$ cat config.mk
export PLATFORM = asap7
export DESIGN_NAME = cpu_sequencer
export DESIGN_NICKNAME = d
export VERILOG_FILES = /design/src/rtl/cpu_sequencer.sv
export SDC_FILE = /design/constraint.sdc
export NUM_CORES = 1
export LEC_CHECK = 0
export ABC_AREA = 1
export BUFFER_PORTS_ARGS = -buffer_cell BUFx2_ASAP7_75t_R
export CAP_MARGIN = 20
export CELL_PAD_IN_SITES_DETAIL_PLACEMENT = 1
export CELL_PAD_IN_SITES_GLOBAL_PLACEMENT = 2
export CORE_ASPECT_RATIO = 1.4
export CORE_MARGIN = 1
export CORE_UTILIZATION = 30
export CORNER = BC
export CTS_BUF_LIST = BUFx8_ASAP7_75t_R BUFx16f_ASAP7_75t_R
export CTS_CLUSTER_DIAMETER = 20
export DETAILED_ROUTE_END_ITERATION = 12
export GPL_ROUTABILITY_DRIVEN = 1
export HOLD_SLACK_MARGIN = 2.0
export PLACE_DENSITY = 0.82
export SYNTH_ARGS = -nofsm -noshare
export SYNTH_HDL_FRONTEND = slang
export SYNTH_SLANG_ARGS = --single-unit
$ cat constraint.sdc
# times in ps, capacitances in fF
create_clock -name clk -period 194 [get_ports clk]
set_input_delay 48.5 -clock clk [delete_from_list [all_inputs] [get_ports clk]]
set_output_delay 48.5 -clock clk [all_outputs]
set_load 2 [all_outputs]
$ cat src/rtl/cpu_sequencer.sv
// Purpose : instruction-phase sequencer for a simple accumulator CPU; owns a 3-bit phase counter and an IDLE/RUN/HALTED FSM and decodes the datapath controls.
// Latency : controls are combinational on phase/state/opcode/zero; a non-stalled instruction spans 8 cycles (phase 0..7).
// Backpres: mem_ready = 0 in phase 3, or phase 7 for ALU/STO, freezes phase and every output until the first cycle mem_ready = 1.
//
// Ports:
//   clk, rst_n         clock, asynchronous active-low reset
//   start, resume      one-cycle pulses: leave IDLE / leave HALTED
//   mem_ready          memory handshake (ignored when WAIT_EN = 0)
//   opcode, zero       instruction opcode field and accumulator-zero flag
//   sel .. data_e      datapath control strobes
//   phase, halted      current phase, HALTED indicator
//   illegal            undefined opcode seen in phase 4
module cpu_sequencer #(
    parameter int OPCODE_WIDTH = 3,
    parameter bit WAIT_EN      = 1'b1
) (
    input  logic                    clk,
    input  logic                    rst_n,
    input  logic                    start,
    input  logic                    resume,
    input  logic                    mem_ready,
    input  logic [OPCODE_WIDTH-1:0] opcode,
    input  logic                    zero,
    output logic                    sel,
    output logic                    rd,
    output logic                    ld_ir,
    output logic                    halt,
    output logic                    inc_pc,
    output logic                    ld_ac,
    output logic                    ld_pc,
    output logic                    wr,
    output logic                    data_e,
    output logic [2:0]              phase,
    output logic                    halted,
    output logic                    illegal
);

    typedef enum logic [1:0] {
        S_IDLE   = 2'd0,
        S_RUN    = 2'd1,
        S_HALTED = 2'd2
    } state_t;

    state_t     state_q, state_d;
    logic [2:0] phase_q, phase_d;

    // Opcode decode. Widening to 8 bits lets one expression detect codes
    // >= 8 for every legal OPCODE_WIDTH; those decode to nothing (NOP).
    logic [7:0] op_ext;
    logic       op_def;
    logic       is_hlt, is_skz, is_sto, is_jmp, is_alu;
    logic       mem_rdy;
    logic       stall;

    assign op_ext  = 8'(opcode);
    assign op_def  = (op_ext[7:3] == 5'd0);
    assign is_hlt  = op_def && (op_ext[2:0] == 3'd0);
    assign is_skz  = op_def && (op_ext[2:0] == 3'd1);
    assign is_alu  = op_def && (op_ext[2:0] >= 3'd2) && (op_ext[2:0] <= 3'd5);
    assign is_sto  = op_def && (op_ext[2:0] == 3'd6);
    assign is_jmp  = op_def && (op_ext[2:0] == 3'd7);

    assign mem_rdy = WAIT_EN ? mem_ready : 1'b1;

    // Phase 3 is the instruction fetch; phase 7 is the operand read/write.
    assign stall = (state_q == S_RUN) && !mem_rdy &&
                   ((phase_q == 3'd3) || ((phase_q == 3'd7) && (is_alu || is_sto)));

    // State register
    always_ff @(posedge clk or negedge rst_n) begin
        if (!rst_n) begin
            state_q <= S_IDLE;
            phase_q <= 3'd0;
        end else begin
            state_q <= state_d;
            phase_q <= phase_d;
        end
    end

    // Next-state logic
    always_comb begin
        state_d = state_q;
        phase_d = phase_q;
        case (state_q)
            S_IDLE: begin
                phase_d = 3'd0;
                if (start) begin
                    state_d = S_RUN;
                end
            end
            S_RUN: begin
                if ((phase_q == 3'd4) && is_hlt) begin
                    // Phase stays at 4 while halted; resume continues at 5.
                    state_d = S_HALTED;
                end else if (!stall) begin
                    phase_d = phase_q + 3'd1;
                end
            end
            S_HALTED: begin
                if (resume) begin
                    state_d = S_RUN;
                    phase_d = 3'd5;
                end
            end
            default: begin
                state_d = S_IDLE;
                phase_d = 3'd0;
            end
        endcase
    end

    // Output decode
    always_comb begin
        sel     = 1'b0;
        rd      = 1'b0;
        ld_ir   = 1'b0;
        halt    = 1'b0;
        inc_pc  = 1'b0;
        ld_ac   = 1'b0;
        ld_pc   = 1'b0;
        wr      = 1'b0;
        data_e  = 1'b0;
        halted  = 1'b0;
        illegal = 1'b0;
        case (state_q)
            S_RUN: begin
                case (phase_q)
                    3'd0, 3'd1: begin
                        sel = 1'b1;
                        rd  = 1'b1;
                    end
                    3'd2, 3'd3: begin
                        sel   = 1'b1;
                        rd    = 1'b1;
                        ld_ir = 1'b1;
                    end
                    3'd4: begin
                        inc_pc  = 1'b1;
                        halt    = is_hlt;
                        illegal = !op_def;
                    end
                    3'd5: begin
                        rd = is_alu;
                    end
                    3'd6: begin
                        rd     = is_alu;
                        inc_pc = is_skz && zero;
                        ld_pc  = is_jmp;
                        data_e = is_sto;
                    end
                    default: begin
                        rd     = is_alu;
                        ld_ac  = is_alu;
                        ld_pc  = is_jmp;
                        wr     = is_sto;
                        data_e = is_sto;
                    end
                endcase
            end
            S_HALTED: begin
                halt   = 1'b1;
                halted = 1'b1;
            end
            default: ;
        endcase
    end

    assign phase = phase_q;

endmodule

==> results of run 1 <==
[cell families (layout without fill, tap and decap cells)]
kind of cell,count (synthesis),in the layout,synth area share
AO/OA/AOI/OAI,18,18,0.207
XOR/XNOR,1,1,0.0187
buffers and inverters,19,63,0.137
flip-flops,5,5,0.202
other,2,6,0.00933
AND/OR/NAND/NOR,36,36,0.426
[area by class of cell]
class,count,area share
Clock buffer,3,0.0350
Clock inverter,1,0.00292
Inverter,14,0.0496
Multi-Input combinational cell,55,0.423
Sequential cell,5,0.126
Tap cell,48,0.0934
Tie cell,6,0.0175
Timing Repair Buffer,45,0.252
[registers in the layout (all words and copies together) (netlist names)]
name,count
phase,3
state_q,2
[layout by cell type (no fill, tap or decap), drive strengths merged]
master / count
BUF: 48
INV: 15
NAND2: 10
NOR2: 10
OAI21: 7
AND3: 6
AO21: 5
DFFASRHQN: 5
TIEHI: 5
NAND3: 4
OA21: 3
AND2: 2
AND4: 2
AOI21: 2
NOR3: 2
XNOR2: 1
OAI22: 1
TIELO: 1
[cells in the mapped netlist]
| library cell | number | area share |
|---|---|---|
| AND2x2 | 2 | 0.019 |
| AND3x1 | 5 | 0.047 |
| AND3x2 | 1 | 0.011 |
| AND4x1 | 2 | 0.022 |
| AO21x1 | 5 | 0.047 |
| AOI21x1 | 2 | 0.025 |
| BUFx2 | 1 | 0.0078 |
| BUFx3 | 1 | 0.0093 |
| BUFx4f | 1 | 0.012 |
| BUFx6f | 2 | 0.031 |
| DFFASRHQNx1 | 5 | 0.20 |
| INVx1 | 10 | 0.047 |
| INVx2 | 2 | 0.012 |
| INVx3 | 1 | 0.0078 |
| INVx4 | 1 | 0.0093 |
| NAND2x1 | 8 | 0.075 |
| NAND2x2 | 2 | 0.031 |
| NAND3x1 | 4 | 0.068 |
| NOR2x1 | 8 | 0.075 |
| NOR2x2 | 2 | 0.031 |
| NOR3x1 | 1 | 0.017 |
| NOR3x2 | 1 | 0.031 |
| OA21x2 | 3 | 0.033 |
| OAI21x1 | 7 | 0.087 |
| OAI22x1 | 1 | 0.016 |
| TIEHIx1 | 1 | 0.0047 |
| TIELOx1 | 1 | 0.0047 |
| XNOR2x1 | 1 | 0.019 |
[timing repair]
item | 4_1_cts | 5_1_grt
gates resized for setup | 8 | 3
setup buffers | 12 | 1
endpoints found under the hold margin | 0 | 0
pin swaps | 4 | 1
setup endpoints to repair | 8 | 8
[worst register-to-register path, stage delays in order, from the launching register on]
cell and delay (ps):
DFFASRHQNx1 47, BUFx3 21, INVx4 9, NAND2x2 10
BUFx3 14, BUFx3 14, NOR2x1 8, NAND2x1 8
AOI21x1 17, NOR2x1 13, OAI21x1 11
[routing by layer]
| metal | part of all wire | global-route usage | wire, microns |
|---|---|---|---|
| M5 | 0.045 | 0.0263 | 10 |
| M6 | 0 | 0 | 0 |
| M7 | 0 | 0 | 0 |
| M4 | 0.077 | 0.0167 | 17 |
| M2 | 0.34 | 0.100 | 76 |
| M3 | 0.52 | 0.118 | 116 |
[stage by stage]
step           setup TNS [ps]  hold WS, ps  setup slack (ps)
5_1_grt                 -99.8         13.7             -17.8
3_5_place_dp                0         49.0              8.19
2_1_floorplan               0         31.6              12.6
3_3_place_gp                0         48.6              9.45
4_1_cts                 -66.8         13.2             -14.4
6_report                -69.6         13.2             -13.7
[power groups by stage]
stage | Combinational (mW) | Sequential (mW) | Clock (mW)
finish | 0.309 | 0.0618 | 0.0890
global route | 0.325 | 0.0627 | 0.0920
CTS | 0.300 | 0.0619 | 0.0900
detailed placement | 0.249 | 0.0711 | 0
global placement | 0.248 | 0.0709 | 0
floorplan | 0.187 | 0.0681 | 0
[final timing paths]
kind / startpoint / endpoint / slack (ps) / cells past startpoint
setup / recovery: state_q[1] / ld_pc / -14 / 5
hold / removal: rst_n / state_q[0] / 13 / 1
setup reg to reg: state_q[0] / phase[1] / 9 / 10
hold reg to reg: phase[1] / phase[1] / 68 / 3
max in group asynchronous: rst_n / phase[1] / 172 / 1
min in group clk: mem_ready / phase[2] / 53 / 5
==> qor.txt, run 1 <==
Fin. max-slew vios: 0
Grt ovf: 0
# IOs: 23
Vias in the first global route: 908
Setup ws final: -13.7 ps
Global-route wire length before repair: 397 microns
Hold WC Path Type: in2async
FILL cells: 243
# port buffers: 21
Post-synthesis cell count: 81
Clock power frac: 0.194
Cell area after synthesis: 9.38 sq um
Crit path required time: 146 ps
CTS buffer count: 3
Wirelength, routed: 221 microns
Core area: 30.4 sq um
CTS Buffer Depth: 2
Initial DRC count: 14
Drc violations: 0
Final Core Density: 0.492
TritonRoute pass-1 iters: 2
Fmax: 4810 MHz
Maxcap violations: 0
Detail Route Antenna Nets: 0
Root buf cell: BUFx8
Leakage: 9.32 nW
Avg WL per Cell: 1.25 microns
Finish-stage setup viols: 7
Total power: 0.460 mW
Sw frac: 0.423
Hpwl dp: 187 microns
Initial core utilization: 0.308
Critical Path Max Stage Delay: 49 ps
Worst setup SP type: flip-flop
Die X: 6.72 microns
Vias per inst: 4.66
Final Hold Fails: 0
Worst-path fanout max: 5
Pint: 0.265 mW
Nets: 139
Worst-Margin Slew: 32.5 ps
Worst Skew: 0.515 ps
Share of layout cells above drive strength 1: 0.512
Combinational share of power: 0.672
FF+latch area: 1.90 sq um
Critical path's top delay family: simple AND/OR/NAND/NOR gates
Power density over cell area: 30700 mW/mm^2
GP Congestion: 0.484
Finished Cell Area: 15.0 sq um
Total Routing Usage GR: 0.0546
WP buf/inv: 2
Final Cycle Share: 1.07
Post-synthesis cell type count: 28
CTS tree: done
#FFs+latches synth: 5
Sequential-to-total area share from yosys stat: 0.202
Slowest cell on crit path: DFFASRHQNx1
RSZ-0062 raised after global routing: yes
Sw Pwr: 0.195 mW
CP Class: reg2out
Syn_area_per_cell: 0.116 sq um
Sequential fraction of design power: 0.134
Post-cts hold buffer count: 0
Status: finished with violations
Clk sink count: 5
Placed instance area: 13.0 sq um
Row count: 24
Clock latency on the worst-skew pair: 31 ps
Die height: 8.61 microns
DIE AREA: 57.9 sq um
Area of the multi-input gates: 6.34 sq um
Largest net degree at the start of global routing: 8
Crit path DAT: 159 ps
Relative slew slack: 0.898
Yosys warnings: 1
Crit. End Element: output port
Clock-pin slew on the worst setup and hold paths: 7 ps
H-tree depth: 1
Vias post-DR: 824
Placed Instances: 161
Minimum clock period: 208 ps
Area Overhead vs Synth: 59.9%
Failing checks: setup timing
Diodes inserted: 0
Final Instance Count excl. Fillers: 177
Peak supply drop: 7.97 mV
Crit-path cells: INVx4 -> NOR2x2 -> AND3x4 -> AND4x1 -> BUFx3
(Power assumes the default switching activity.)
==> inputs of run 2 (changes only) <==
Settings changed: CORE_ASPECT_RATIO 1.4 to 0.8.
==> qor.txt, run 2 (synthesized netlist as in run 1, its figures left out) <==
Status: finished with violations
Failing checks: setup timing
Clock latency on the worst-skew pair: 31 ps
Relative slew slack: 0.881
Reg2Reg Capture Point: phase[1]
Post-route setup TNS: -60.2 ps
CTS Buffer Depth: 2
Most common cell after layout, fill and taps aside: BUFx3
Number of flip-flops in the largest register: 3
Initial DRC count: 1
Die height: 7.00 microns
Clk sink count: 5
FF+latch area: 1.90 sq um
Core area: 30.2 sq um
Routed wl M4: 10 microns
Cells on worst reg2reg path: 7
Placed Instances: 148
Pint: 0.283 mW
Drc violations: 0
Sw Pwr: 0.198 mW
Die X: 8.25 microns
Final Core Density: 0.485
H-tree depth: 1
Initial core utilization: 0.311
Minimum clock period: 206 ps
# port buffers: 21
Diodes inserted: 0
Worst-Margin Slew: 38.1 ps
Share of layout cells above drive strength 1: 0.504
CP Class: reg2out
Hold WC Path Type: in2async
Leakage: 9.36 nW
Top Metal Used: M5
GP Congestion: 0.470
Peak supply drop: 6.54 mV
Clock-pin slew on the worst setup and hold paths: 7 ps
Detail Route Antenna Nets: 0
Total power: 0.481 mW
Finish-stage setup viols: 8
Sw frac: 0.411
FILL cells: 240
Area Overhead vs Synth: 56.1%
Wirelength, routed: 225 microns
CTS tree: done
RSZ-0062 raised after global routing: yes
WL M3: 111 microns
Finished Cell Area: 14.6 sq um
Vias in the first global route: 832
Global-route wire length before repair: 351 microns
Final Hold Fails: 0
Crit path required time: 146 ps
Worst setup SP type: flip-flop
Nets: 139
Worst-path fanout max: 3
Fin Hold WS: 13.0 ps
Final Instance Count excl. Fillers: 165
Area of the multi-input gates: 6.28 sq um
TritonRoute pass-1 iters: 2
Power density over cell area: 32800 mW/mm^2
Setup ws final: -11.8 ps
Commonest cells after routing, fill and taps aside: BUFx3, BUFx2, INVx1
Final Cycle Share: 1.06
Launching point of the worst reg2reg path: state_q[0]
Pre-CTS WS: 7.36 ps
Post-cts hold buffer count: 0
Worst Skew: 0.765 ps
CTS buffer count: 3
Sequential fraction of design power: 0.133
Hpwl dp: 176 microns
Row count: 18
Vias post-DR: 854
Crit. End Element: output port
Root buf cell: BUFx8
Placed instance area: 12.5 sq um
Grt ovf: 0
Largest net degree at the start of global routing: 8
Clock power frac: 0.186
Combinational share of power: 0.681
Crit path DAT: 157 ps
M2 wire length: 90 microns
R2R setup slack: 20 ps
Fin. max-slew vios: 0
Fmax: 4860 MHz
Maxcap violations: 0
Vias per inst: 5.18
# IOs: 23
Avg WL per Cell: 1.36 microns
DIE AREA: 57.7 sq um
Total Routing Usage GR: 0.0483
==> run 2: critical path: stages, from the launching register on <==
cell,delay (ps)
DFFASRHQNx1,49
INVx4,8
NOR2x2,11
AND3x4,22
AND4x1,20
BUFx3,14
==> run 2: power groups by stage <==
| stage | Sequential [mW] | Clock, mW | Combinational [mW] |
|---|---|---|---|
| 2_1_floorplan | 0.0681 | 0 | 0.187 |
| 4_1_cts | 0.0641 | 0.0903 | 0.294 |
| 6_report | 0.0639 | 0.0895 | 0.327 |
| 3_3_place_gp | 0.0727 | 0 | 0.244 |
| 5_1_grt | 0.0645 | 0.0919 | 0.339 |
| 3_5_place_dp | 0.0728 | 0 | 0.245 |
==> run 2: layout make-up <==
type | instances | share of cell area
Clock buffer | 3 | 0.0359
Clock inverter | 1 | 0.00299
Inverter | 14 | 0.0488
Multi-Input combinational cell | 55 | 0.429
Sequential cell | 5 | 0.129
Tap cell | 36 | 0.0717
Tie cell | 6 | 0.0179
Timing Repair Buffer | 45 | 0.264
==> run 2: what timing repair did <==
action / CTS / global route
endpoints found under the setup margin: 9 / 9
pin swaps: 4 / 2
resized for setup: 12 / 0
setup buffers: 6 / 7
==> run 2: layer usage <==
metal  vias to the layer above  global-route usage
M2                         455               0.102
M6                           0                   0
M3                          36              0.0906
M7                           -                   0
M1                         344                   -
M4                          19              0.0123
M5                           0              0.0342
==> run 2: worst max path at each step <==
stage               startpoint    end  slack (ps)
floorplan           state_q[1]  ld_pc          13
global placement     opcode[2]   halt           8
detailed placement   opcode[2]  ld_ac           7
CTS                 state_q[1]  ld_pc         -13
global route        state_q[1]  ld_pc         -15
finish              state_q[1]  ld_pc         -12
==> inputs of run 3 (changes only) <==
Settings changed: BUFFER_PORTS_ARGS -buffer_cell BUFx2_ASAP7_75t_R to default, CORE_UTILIZATION 30 to 36, DONT_BUFFER_PORTS from default to 1, PLACE_DENSITY 0.82 to 0.81.
==> qor.txt, run 3 (synthesized netlist as in run 1, its figures left out) <==
Crit-path cells: INVx1 -> AND3x4 -> AND4x1
Number of flip-flops in the largest register: 3
Critical Path Max Stage Delay: 54 ps
Maxcap violations: 0
Finished Cell Area: 12.6 sq um
Worst-path fanout max: 5
Fmax: 5000 MHz
Fin. max-slew vios: 0
FILL cells: 181
Area of the multi-input gates: 6.47 sq um
# IOs: 23
Placed Instances: 120
Detail Route Antenna Nets: 0
Share of layout cells above drive strength 1: 0.408
Initial core utilization: 0.383
M2 wire length: 89 microns
Relative slew slack: 0.870
Final Instance Count excl. Fillers: 135
Worst setup SP type: flip-flop
GP Congestion: 0.472
DIE AREA: 50.6 sq um
Failing checks: setup timing
Die height: 6.56 microns
Cells on worst reg2reg path: 7
Crit path required time: 146 ps
Clk sink count: 5
Nets: 113
Commonest cells after routing, fill and taps aside: BUFx3, INVx1, NOR2x1, NAND2x1, OAI21x1
R2R setup slack: 28 ps
Setup crit start: phase[1]
Reg2Reg Capture Point: phase[1]
Total Routing Usage GR: 0.0599
Diodes inserted: 0
# port buffers: 0
Crit. End Element: output port
Crit path DAT: 151 ps
Leakage: 7.74 nW
Vias post-DR: 776
Routed wl M4: 25 microns
Power density over cell area: 33600 mW/mm^2
Area Overhead vs Synth: 34.5%
Finish-stage setup viols: 3
RSZ-0062 raised after global routing: yes
Root buf cell: BUFx8
Vias in the first global route: 744
Pre-CTS WS: 22.6 ps
CTS tree: done
Row count: 16
Hold WC Path Type: in2async
Total power: 0.424 mW
Wirelength, routed: 245 microns
Worst-Margin Slew: 41.5 ps
Placed instance area: 10.6 sq um
Clock latency on the worst-skew pair: 31 ps
Slowest cell on crit path: DFFASRHQNx1
Peak supply drop: 14.7 mV
CP endpoint: ld_pc
Global-route wire length before repair: 371 microns
Launching point of the worst reg2reg path: state_q[0]
FF+latch area: 1.90 sq um
Final Cycle Share: 1.03
TritonRoute pass-1 iters: 2
Final Hold Fails: 0
CP Class: reg2out
CTS buffer count: 3
Final Core Density: 0.515
Vias per inst: 5.75
CTS Buffer Depth: 2
H-tree depth: 1
Largest net degree at the start of global routing: 8
Setup ws final: -5.84 ps
Minimum clock period: 200 ps
Most common cell after layout, fill and taps aside: BUFx3
Avg WL per Cell: 1.81 microns
Status: finished with violations
Grt ovf: 0
Worst Skew: 0.424 ps
Die X: 7.71 microns
WL M3: 116 microns
Drc violations: 0
Core area: 24.5 sq um
Hpwl dp: 188 microns
Initial DRC count: 5
Clock-pin slew on the worst setup and hold paths: 7 ps
[run 3: critical path: cells and delay by family, from the launching register on]
kind,cells,cell delay [ps]
simple gates,2,48
buf+inv,1,17
flops,1,54
[run 3: worst min-delay path by stage]
stage	start	endpoint	slack, ps
final	rst_n	phase[0]	14
after global routing	rst_n	phase[1]	15
after CTS	rst_n	state_q[0]	14
after detailed placement	rst_n	phase[0]	32
after global placement	rst_n	phase[1]	32
after floorplan	rst_n	phase[0]	32
[run 3: power breakdown]
part           total (mW)  switching [mW]  internal (mW)
logic               0.265           0.147          0.118
registers          0.0709          0.0199         0.0510
clock network      0.0885          0.0179         0.0706
[run 3: layer usage]
layer  vias up  GRT usage  part of all wire
M1         291          -                 -
M2         427      0.125              0.36
M3          46      0.114              0.47
M4          12     0.0313              0.10
M5           0     0.0232             0.057
M6           0          0                 0
M7           -          0                 0
[run 3: area by class of cell]
cell class,count,share of cell area
clock inverter,1,0.00347
timing repair buffer,19,0.140
sequential,5,0.150
tap,32,0.0740
inverter,14,0.0566
tie,6,0.0208
multi-input combinational,55,0.513
clock buffer,3,0.0416
[run 3: timing repair]
action                     in CTS  in global routing
pin swaps                       5                  7
gates resized for setup         2                  6
hold endpoints to repair        5                  0
hold buffers                    1                  0
setup buffers                   5                  5
setup endpoints to repair       6                  8
[run 3: stage by stage]
stage | setup TNS, ps | hold WS (ps)
finish | -9.38 | 13.8
global placement | 0 | 31.7
detailed placement | 0 | 31.7
global route | -28.4 | 14.6
CTS | -16.5 | 13.9
floorplan | 0 | 31.6
